<file path="src/rtl/apb_reg_completer.sv">
`default_nettype none
// ============================================================================
//  Module   : apb_reg_completer
//  Purpose  : APB completer holding NUM_REGS word-indexed registers. Services
//             single read/write transfers with WAIT_CYCLES wait states, flags
//             out-of-range indices on PSLVERR and exposes a registered debug
//             read port that needs no bus traffic.
//  Ports    : PCLK      - bus clock, rising edge
//             PRESET    - asynchronous active-low reset
//             PSEL      - completer select
//             PENABLE   - access phase qualifier
//             PWRITE    - 1 = write, 0 = read
//             PRWADDR   - register (word) index
//             PRWDATA   - write data
//             PRDATA1   - read data, valid with PREADY on reads
//             PREADY    - transfer completes in the cycle it is high
//             PSLVERR   - error qualifier, valid with PREADY
//             dbg_idx   - debug register select
//             dbg_data  - registered copy of reg[dbg_idx], 1-cycle latency
//  Revision : 1.0 - initial release
// ============================================================================
module apb_reg_completer #(
    parameter int ADDR_W      = 32,
    parameter int DATA_W      = 32,
    parameter int NUM_REGS    = 4,
    parameter int WAIT_CYCLES = 1,
    parameter int IDX_W       = (NUM_REGS > 1) ? $clog2(NUM_REGS) : 1
) (
    input  logic              PCLK,
    input  logic              PRESET,
    input  logic              PSEL,
    input  logic              PENABLE,
    input  logic              PWRITE,
    input  logic [ADDR_W-1:0] PRWADDR,
    input  logic [DATA_W-1:0] PRWDATA,
    output logic [DATA_W-1:0] PRDATA1,
    output logic              PREADY,
    output logic              PSLVERR,
    input  logic [IDX_W-1:0]  dbg_idx,
    output logic [DATA_W-1:0] dbg_data
);

    localparam int                CNT_W        = 4;
    localparam logic [CNT_W-1:0]  c_WAIT_LOAD  = (WAIT_CYCLES > 0) ? CNT_W'(WAIT_CYCLES - 1) : '0;
    localparam logic              c_HAS_WAIT   = (WAIT_CYCLES > 0);
    localparam logic [ADDR_W-1:0] c_NUM_REGS_A = ADDR_W'(NUM_REGS);

    typedef enum logic [1:0] {
        S_IDLE  = 2'd0,
        S_SETUP = 2'd1,
        S_WAIT  = 2'd2,
        S_DONE  = 2'd3
    } state_t;

    state_t             r_state;
    state_t             w_state_next;
    logic [CNT_W-1:0]   r_cnt;
    logic [CNT_W-1:0]   w_cnt_next;
    logic               w_latch;
    logic               w_complete;

    // Transfer attributes captured at SETUP entry
    logic [ADDR_W-1:0]  r_addr;
    logic               r_write;
    logic [DATA_W-1:0]  r_wdata;

    logic [DATA_W-1:0]  r_regs [NUM_REGS];
    logic [DATA_W-1:0]  r_prdata;
    logic               r_pready;
    logic               r_pslverr;
    logic [DATA_W-1:0]  r_dbg;

    logic               w_in_range;
    logic [IDX_W-1:0]   w_idx;
    logic               w_dbg_ok;
    logic               w_setup_req;
    logic               w_access;

    // Full-width compare so any set upper address bit counts as out of range
    assign w_in_range  = (r_addr < c_NUM_REGS_A);
    assign w_idx       = r_addr[IDX_W-1:0];
    // Only matters when NUM_REGS is not a power of two
    assign w_dbg_ok    = (32'(dbg_idx) < 32'(NUM_REGS));
    assign w_setup_req = PSEL && !PENABLE;
    assign w_access    = PSEL && PENABLE;

    // ------------------------------------------------------------------
    // State register
    // ------------------------------------------------------------------
    always_ff @(posedge PCLK or negedge PRESET) begin
        if (!PRESET) begin
            r_state <= S_IDLE;
            r_cnt   <= '0;
        end else begin
            r_state <= w_state_next;
            r_cnt   <= w_cnt_next;
        end
    end

    // ------------------------------------------------------------------
    // Next-state logic
    // ------------------------------------------------------------------
    always_comb begin
        w_state_next = r_state;
        w_cnt_next   = r_cnt;
        w_latch      = 1'b0;
        w_complete   = 1'b0;
        case (r_state)
            S_IDLE: begin
                // PENABLE high without a preceding setup phase is ignored
                if (w_setup_req) begin
                    w_state_next = S_SETUP;
                    w_latch      = 1'b1;
                end
            end
            S_SETUP: begin
                if (w_access) begin
                    if (c_HAS_WAIT) begin
                        w_state_next = S_WAIT;
                        w_cnt_next   = c_WAIT_LOAD;
                    end else begin
                        w_state_next = S_DONE;
                    end
                end else begin
                    w_state_next = S_IDLE;
                end
            end
            S_WAIT: begin
                if (!w_access) begin
                    w_state_next = S_IDLE;
                end else if (r_cnt == '0) begin
                    w_state_next = S_DONE;
                end else begin
                    w_cnt_next = r_cnt - CNT_W'(1);
                end
            end
            S_DONE: begin
                // Response registers load on this edge, so PREADY is
                // visible in the cycle following DONE.
                w_complete = 1'b1;
                if (w_setup_req) begin
                    w_state_next = S_SETUP;
                    w_latch      = 1'b1;
                end else begin
                    w_state_next = S_IDLE;
                end
            end
            default: begin
                w_state_next = S_IDLE;
            end
        endcase
    end

    // ------------------------------------------------------------------
    // Datapath: capture, commit, response and debug registers
    // ------------------------------------------------------------------
    always_ff @(posedge PCLK or negedge PRESET) begin
        if (!PRESET) begin
            r_addr    <= '0;
            r_write   <= 1'b0;
            r_wdata   <= '0;
            r_prdata  <= '0;
            r_pready  <= 1'b0;
            r_pslverr <= 1'b0;
            r_dbg     <= '0;
            for (int i = 0; i < NUM_REGS; i++) begin
                r_regs[i] <= '0;
            end
        end else begin
            if (w_latch) begin
                r_addr  <= PRWADDR;
                r_write <= PWRITE;
                r_wdata <= PRWDATA;
            end

            r_pready  <= w_complete;
            r_pslverr <= w_complete && !w_in_range;
            r_prdata  <= (w_complete && !r_write && w_in_range) ? r_regs[w_idx] : '0;

            if (w_complete && r_write && w_in_range) begin
                r_regs[w_idx] <= r_wdata;
            end

            // Samples the pre-edge register value, so a coincident write
            // shows up here one cycle later.
            r_dbg <= w_dbg_ok ? r_regs[dbg_idx] : '0;
        end
    end

    assign PRDATA1  = r_prdata;
    assign PREADY   = r_pready;
    assign PSLVERR  = r_pslverr;
    assign dbg_data = r_dbg;

endmodule
`default_nettype wire

</file>
<file path="config.mk">
export PLATFORM = ihp-sg13g2
export DESIGN_NAME = apb_reg_completer
export DESIGN_NICKNAME = d
export VERILOG_FILES = /design/src/rtl/apb_reg_completer.sv
export SDC_FILE = /design/constraint.sdc
export NUM_CORES = 1
export LEC_CHECK = 0
export BUFFER_PORTS_ARGS = -buffer_cell sg13g2_buf_2
export CAP_MARGIN = 30
export CORE_UTILIZATION = 41
export DETAILED_ROUTE_END_ITERATION = 10
export SETUP_SLACK_MARGIN = 0.3
export SYNTH_ARGS = -nofsm -noshare
export SYNTH_HDL_FRONTEND = slang
export SYNTH_SLANG_ARGS = --single-unit
export TNS_END_PERCENT = 1
</file>
<file path="constraint.sdc">
create_clock -name PCLK -period 1.8 [get_ports PCLK]
set_clock_uncertainty 0.15 [all_clocks]
set_input_delay 0.36 -clock PCLK [delete_from_list [all_inputs] [get_ports PCLK]]
set_output_delay 0.36 -clock PCLK [all_outputs]
set_load 0.005 [all_outputs]
</file>
**Word level (Yosys, flattened, before mapping)**

Cells that the tools add are included.

- Bits in registers: 265
- Output and inout port bits: 66
- Logic and storage cells: 68

- Add/sub/neg operators: 1
- Magnitude comparators: 4
- Equality and inequality tests: 8
- Multiplexer cells: 23
- Bitwise operators: 2
- Reductions and logical operators: 17

Operators with widths:

| operator | number |
|---|---|
| $mux W32 | 6 |
| $bmux W32 S2 | 2 |
| $bwmux W128 | 1 |
| $demux W32 S2 | 1 |
| $lt A32 B3 Y1 const B | 1 |
| $mux W4 | 3 |
| $logic_and A1 B1 Y1 | 8 |
| $mux W2 | 4 |
| $ne A2 B2 Y1 const B | 4 |
| $pmux W2 S4 | 1 |
| $pmux W4 S2 | 1 |
| $ge A3 B3 Y1 const B | 2 |
| $not A2 Y3 | 2 |
| $eq A2 B2 Y1 const B | 2 |
| $logic_not A4 Y1 | 1 |
| $mux W1 | 4 |
| $reduce_and A4 Y1 | 1 |
| $sub A4 B1 Y4 const B | 1 |
| $logic_not A1 Y1 | 3 |
| $lt A3 B1 Y1 const B | 1 |
| $ne A3 B3 Y1 const B | 1 |
| $eq A2 B1 Y1 const B | 1 |
| $logic_not A2 Y1 | 1 |
| $reduce_and A2 Y1 | 1 |
| 2 further kinds | 2 |

**Logic depth before layout (Yosys ltp)**

Gate-level depths: netlist of the first run.

- Depth in word-level cells: 6
- Gate-level depth with buffers: 8

**Worst setup path before layout of the first run**

Ideal clock, no wire load.

- Kind: register to register
- Start point: register r_state[1]
- End point: register r_regs[100] in the netlist's numbering
- Data arrival time: 1316 ps
- Data required time: 1528 ps
- Setup slack: 213 ps
- Stages on the path, launching flop included: 9
- Path buffers: 4
- Clock period less this slack: 1587 ps
- Path through: dfrbpq_1 > buf_16 > and2_2 > buf_8 > nand4_1 > buf_4 > nor4_2 > buf_8 > mux2_1

- Word-level cells in the longest chain between the ends: 4

RTL lines:

| what | line | source |
|---|---|---|
| start, declared | 55 | `state_t r_state;` |
| start signal, assigned | 95 | `r_state <= w_state_next;` |
| $eq A2 B2 Y1 | 108 | `case (r_state)` |
| $mux W1 | 108 |  |
| named net w_complete | 60 | `logic w_complete;` |
| $logic_and A1 B1 Y1 (2 in a row) | 180 | `if (w_complete && r_write && w_in_range) begin` |
| end signal, assigned by index | 181 | `r_regs[w_idx] <= r_wdata;` |
| end, declared | 67 | `logic [DATA_W-1:0] r_regs [NUM_REGS];` |

The timed path passes the listed nets, and every way through them passes these cells.
A chain may end at the register's enable or synchronous reset.

**Worst setup path after layout of the first run**

- Start point: register r_addr[9]
- End point: register r_prdata[1] (netlist: PRDATA1[1])

- Word-level cells in the longest chain between the ends: 3

RTL lines:

| what | line | source |
|---|---|---|
| start, declared | 63 | `logic [ADDR_W-1:0] r_addr;` |
| start signal, assigned | 159 | `r_addr <= '0;` |
| start signal, assigned | 171 | `r_addr <= PRWADDR;` |
| $lt A32 B3 Y1 | 80 | `assign w_in_range = (r_addr < c_NUM_REGS_A);` |
| $logic_and A1 B1 Y1 | 178 | `r_prdata <= (w_complete && !r_write && w_in_range) ? r_regs[w_idx] : '0;` |
| $mux W32 | 178 |  |
| end signal, assigned | 178 |  |
| end, declared | 68 | `logic [DATA_W-1:0] r_prdata;` |

Every way passes these cells.

==> impl_metrics.env, run 1 <==
export IMPL_cts_hold_buf=0
export IMPL_chipWidth_um=259
export IMPL_crit_top_cell="nor4_2"
export IMPL_initialDrtViolationCount=235
export IMPL_grt_ovfl_total=0
export IMPL_vias=6142
export IMPL_fin_cells=933
export IMPL_drive_gt1_share_pct=28.0
export IMPL_ctsLongestPathBuffers=3
export IMPL_hold_class="primary input to flop"
export IMPL_core_area_sq_um=48900
export IMPL_path_max_fanout=6
export IMPL_power_density_nw_per_um2=604
export IMPL_netlist_top_cells_count="265 x dfrbpq_1, 193 x mux2_1, 64 x mux4_1"
export IMPL_ir_worst_vdd_mv=7.71
export IMPL_worst_pin_slew_ps=372
export IMPL_clockRootBuffer="buf_8"
export IMPL_tns_ps=0
export IMPL_relSlewSlack_pct=85.2
export IMPL_wl_per_cell_um=38.2
export IMPL_initial_utilization_pct=41.9
export IMPL_die_h_um=259
export IMPL_cp_end_kind="flop"
export IMPL_ff2ff_setup_slack_ps=260
export IMPL_crit_chain="nor4_2 > nand4_1 > buf_4 > nor4_2 > buf_8 > buf_2 > and2_1"
export IMPL_grt_pass1_vias=7322
export IMPL_final_antenna_net_count=0
export IMPL_n_antenna_cell=0
export IMPL_start_kind="flop"
export IMPL_power_leakage_nw=1720
export IMPL_nNetsFinal=998
export IMPL_grt_start_max_net_pins=9
export IMPL_syn_inst=662
export IMPL_cts_tree="built"
export IMPL_grt_use_total_pct=7.09
export IMPL_port_buffers=136
export IMPL_finalMaxSlewViolations=0
export IMPL_dp_cells=872
export IMPL_max_stage_delay_ps=210
export IMPL_synth_seq_cells=265
export IMPL_gp_congestion=0.557
export IMPL_fin_crit_ps=1540
export IMPL_path_class="flop to flop"
export IMPL_grt_pass1_wl_mm=54.1
export IMPL_drv_fanout=0
export IMPL_synth_top_area_share_pct=63.3
export IMPL_yosysMostFrequentCell="dfrbpq_1"
export IMPL_hold_violations=0
export IMPL_synth_top_cell_by_area="dfrbpq_1"
export IMPL_vias_per_cell=6.58
export IMPL_fp_dieArea_sq_um=66900
export IMPL_critPathSlowestCell="nor4_2"
export IMPL_dp_hpwl_mm=26.3
export IMPL_antenna_found_initial=0
export IMPL_cp_data_arrival_time_ps=1570
export IMPL_ys_types=28
export IMPL_syn_nets=733
export IMPL_rsz0062_at_grt="yes"
export IMPL_fin_crit_sh_pct=85.5
export IMPL_rows=58
export IMPL_drc=0
export IMPL_taps=0
export IMPL_cts_max_level=3
export IMPL_first_pass_iters=4
export IMPL_synth_area_leaders="dfrbpq_1 63%, mux2_1 17%, mux4_1 12%"
export IMPL_syn_area_sq_um=20500
export IMPL_cap_violations=0
export IMPL_cts_sinks=265
export IMPL_area_growth_pct=20.9
export IMPL_cts_buffers=43
export IMPL_yosys_warnings=1
export IMPL_synth_avg_cell_area_sq_um=31.0
export IMPL_clk_pin_slew_ps=20
export IMPL_fmax_ghz=0.650
export IMPL_ys_seq_area_share_pct=63.3
export IMPL_synth_ff_type="dfrbpq_1"
export IMPL_fin_total_pwr_w=0.0150
export IMPL_num_io_pins=137
export IMPL_clk_latency_ps=310
export IMPL_whs_ps=73.3
export IMPL_status="completed"
export IMPL_wirelength_mm=35.6
export IMPL_setup_violations=0
export IMPL_crit_required_ps=1830
## final cells by class
class / count / area, sq um
clock buffer: 50 / 2070
clock inverter: 1 / 5.44
fill: 2490 / 24200
inverter: 3 / 16.3
multi-input combinational: 346 / 6900
sequential: 265 / 13000
timing repair buffer: 268 / 2790
## state kept, by name, indices dropped and copies added, names as in the netlist, 2 cells and up
signal,flops
dbg_data,32
PRDATA1,32
r_state,2
r_addr,32
r_wdata,32
r_cnt,4
r_regs,128
## worst paths after layout
check | cells after the start | end | startpoint
max | 7 | PRDATA1[1] | r_addr[9]
min | 3 | r_state[0] | PSEL
max reg2reg | 7 | PRDATA1[1] | r_addr[9]
min reg2reg | 1 | r_cnt[3] | r_cnt[3]
max in group asynchronous | 4 | r_regs[27] | PRESET
min in group asynchronous | 2 | r_addr[22] | PRESET
## placed cells by master, fill, tap and decap left out
cell type  count
buf_1         73
nor4_2         9
nor2_1         3
o21ai_1        6
nor3_1         3
a22oi_1        2
buf_4         12
nand2b_1       2
nand2_1        3
dfrbpq_1     260
nand4_1        2
and2_1        31
buf_2        157
dfrbpq_2       5
buf_8         33
or4_1          3
mux4_1        64
nor4_1         5
nand3_1        3
a21oi_1        6
nor2b_1        3
or2_1          2
mux2_1       193
buf_16        43
inv_1          4
and2_2         2
nand3b_1       2
a21o_1         1
xor2_1         1
## routing by layer
layer,GRT usage (%),vias up,wire [um]
Metal2,15.8,2843,18100
Metal4,0,0,23
Metal1,-,3289,-
Metal3,12.8,10,17500
Metal5,0,-,0
## stage by stage
stage               area (sq um)  util [%]  setup slack [ps]
global placement           22400      45.8              76.2
floorplan                  20500         -               287
finish                     24800      50.6               261
detailed placement         22400      45.8              69.0
global route               24800      50.6               138
CTS                        24700      50.5               231
## power breakdown
group | internal, W | switching, W
combinational | 0.000656 | 0.000344
sequential | 0.00834 | 0.000203
clock | 0.00366 | 0.00175
## timing repair
item	in CTS	in global routing
hold endpoints to repair	0	0
setup endpoints to repair	153	166
pin swaps	7	5
setup buffers	8	2
gates resized for setup	25	7
## worst max-delay path, delay by kind of cell, from the launching register on
| kind | cells | cell delay, ps |
|---|---|---|
| buf+inv | 3 | 400 |
| simple gates | 4 | 670 |
| flops | 1 | 180 |
## cells by family after synthesis
group	share of synthesized area (%)
buf+inv	3.05
flops	63.3
mux	29.0
simple gates	3.87
compound gates	0.699
xor+xnor	0.0708
Power figures use the tool's default switching activity.
==> run 2, diff against run 1 <==
Settings changed: ABC_AREA from default to 1.
==> run 2 against run 1 <==
Against the previous run: non-clock buffer count increased by 97; die area increased by 11%; largest power group unchanged; sequential power rose by 1%; setup slack improved by 90 ps; fmax increased by 6.2%; count of clock-buffer cells in the layout did not move.
==> impl_metrics.env, run 2 <==
export IMPL_status="completed"
export IMPL_rows=62
export IMPL_n_antenna_cell=0
export IMPL_synth_top_area_share_pct=56.3
export IMPL_final_antenna_net_count=0
export IMPL_dp_hpwl_mm=36.0
export IMPL_clk_latency_ps=310
export IMPL_clockRootBuffer="buf_8"
export IMPL_synth_avg_cell_area_sq_um=20.0
export IMPL_synth_area_leaders="dfrbpq_1 56%, nand2_2 11%, nand4_1 6.0%"
export IMPL_final_common_cell="dfrbpq_1"
export IMPL_first_pass_iters=5
export IMPL_ys_types=24
export IMPL_grtUsagemetal4_pct=0.0638
export IMPL_hold_class="primary input to flop"
export IMPL_nNetsFinal=1529
export IMPL_max_stage_delay_ps=180
export IMPL_critPathSlowestCell="dfrbpq_1"
export IMPL_crit_chain="nor2_1 > nand2_1 > nor2_2 > nand2_2 > nor2_2 > buf_8 > buf_8 > buf_1 > buf_8 > nand4_1 > nand2_2"
export IMPL_grt_start_max_net_pins=9
export IMPL_synth_ff_type="dfrbpq_1"
export IMPL_ir_worst_vdd_mv=39.6
export IMPL_fin_cells=1464
export IMPL_fin_crit_ps=1450
export IMPL_drc=0
export IMPL_initialDrtViolationCount=632
export IMPL_yosysMostFrequentCell="dfrbpq_1"
export IMPL_wirelength_mm=48.0
export IMPL_netlist_top_cells_count="265 x dfrbpq_1, 225 x nand2_2, 128 x nand4_1"
export IMPL_gp_congestion=0.506
export IMPL_grtUsagemetal3_pct=13.7
export IMPL_hold_violations=0
export IMPL_setup_violations=0
export IMPL_num_io_pins=137
export IMPL_power_density_nw_per_um2=563
export IMPL_cts_sinks=265
export IMPL_area_growth_pct=16.7
export IMPL_cts_max_level=3
export IMPL_grt_pass1_vias=10100
export IMPL_crit_top_cell="buf_8"
export IMPL_cap_violations=0
export IMPL_port_buffers=136
export IMPL_initial_utilization_pct=41.6
export IMPL_cp_end_kind="flop"
export IMPL_grt_ovfl_total=0
export IMPL_layout_common_cells="265 x dfrbpq_1, 225 x nand2_2, 178 x buf_2, 147 x buf_1, 128 x nand4_1"
export IMPL_busiest_layer="Metal2"
export IMPL_cts_hold_buf=0
export IMPL_fin_total_pwr_w=0.0152
export IMPL_taps=0
export IMPL_relSlewSlack_pct=89.2
export IMPL_worst_pin_slew_ps=270
export IMPL_core_area_sq_um=55500
export IMPL_clk_pin_slew_ps=30
export IMPL_ctsLongestPathBuffers=3
export IMPL_chipWidth_um=272
export IMPL_tns_ps=0
export IMPL_fin_crit_sh_pct=80.5
export IMPL_synth_top_cell_by_area="dfrbpq_1"
export IMPL_yosys_warnings=1
export IMPL_finalMaxSlewViolations=0
export IMPL_cts_tree="built"
export IMPL_antenna_found_initial=0
export IMPL_syn_area_sq_um=23100
export IMPL_fmax_ghz=0.690
export IMPL_vias=9632
export IMPL_ys_seq_area_share_pct=56.3
export IMPL_fp_dieArea_sq_um=74100
export IMPL_globalRoutemetal2Util_pct=20.6
export IMPL_dp_cells=1406
export IMPL_syn_nets=1226
export IMPL_grt_pass1_wl_mm=72.7
export IMPL_crit_required_ps=1830
export IMPL_largest_reg_flops=128
export IMPL_path_class="flop to flop"
export IMPL_syn_inst=1155
export IMPL_synth_seq_cells=265
export IMPL_power_leakage_nw=1970
export IMPL_grt_use_total_pct=8.43
export IMPL_vias_per_cell=6.58
export IMPL_cp_data_arrival_time_ps=1480
export IMPL_regMostFlops="r_regs"
export IMPL_rsz0062_at_grt="yes"
export IMPL_drive_gt1_share_pct=37.1
export IMPL_drv_fanout=0
export IMPL_path_max_fanout=8
export IMPL_final_util_pct=48.5
export IMPL_start_kind="flop"
export IMPL_cts_buffers=43
export IMPL_wl_per_cell_um=32.8
export IMPL_die_h_um=272
## run 2: cell count changes in the layout (fill, tap and decap cells not counted), moves of 16 or more
cell / previous run / this run
mux4_1: 64 / 0
buf_1: 73 / 147
nor2_2: 0 / 16
mux2_1: 193 / 64
nand2_2: 0 / 225
a21oi_2: 0 / 30
buf_2: 157 / 178
a22oi_1: 2 / 96
a21oi_1: 6 / 71
and2_1: 31 / 0
nand4_1: 2 / 128
nand2_1: 3 / 111
## run 2: final cells by class
cell class                      count  area [sq um]
Fill cell                        3136         28500
Sequential cell                   265         13000
Multi-Input combinational cell    770          8370
Timing Repair Buffer              365          3420
Clock buffer                       50          2070
Inverter                           13          72.6
Clock inverter                      1          5.44
## run 2: critical path, delay by kind of cell (launching register included)
kind,cells,cell delay [ps]
simple gates,7,560
buf+inv,4,420
flops,1,180
## run 2: worst paths after layout
path	from	end	slack, ps	depth (start not counted)
setup / recovery	r_addr[6]	r_regs[3]	350	11
hold / removal	PRWADDR[27]	r_addr[27]	90	2
setup reg to reg	r_addr[6]	r_regs[3]	350	11
hold reg to reg	r_cnt[3]	r_cnt[3]	120	2
max in group asynchronous	PRESET	dbg_data[31]	610	6
min in group asynchronous	PRESET	r_regs[34]	330	2
## run 2: routing by layer
layer | part of all wire, % | wire (um) | vias up
Metal1 | - | - | 4906
Metal2 | 52 | 25200 | 4504
Metal3 | 45 | 21600 | 219
Metal4 | 2.6 | 1240 | 3
Metal5 | 0.021 | 10 | -
## run 2: timing repair
action,4_1_cts,5_1_grt
setup endpoints to repair,140,141
pin swaps,1,1
setup buffers,1,6
resized for setup,5,40
## run 2: cells by family (layout without fill, tap and decap cells)
| kind of cell | Yosys count | in the layout | synth area share [%] |
|---|---|---|---|
| and+or+nand+nor | 504 | 504 | 21.7 |
| DFF | 265 | 265 | 56.3 |
| AOI/OAI and AO/OA | 201 | 201 | 9.38 |
| buffers and inverters | 120 | 429 | 7.49 |
| muxes | 64 | 64 | 5.03 |
| xor gates and xnor gates | 1 | 1 | 0.0629 |
## run 2: through the flow
step / instance area, sq um / setup WS (ps) / hold WS, ps
after floorplan: 23100 / 620 / 96.5
after global placement: 24600 / 148 / 111
after detailed placement: 24600 / 114 / 116
after CTS: 26700 / 268 / 65.8
after global routing: 26900 / 237 / 45.7
final: 26900 / 351 / 93.8
## run 2: power by group
part	switching [W]	internal [W]	total, W
clock	0.00180	0.00366	0.00547
combinational	0.000623	0.000411	0.00103
sequential	0.000230	0.00842	0.00865
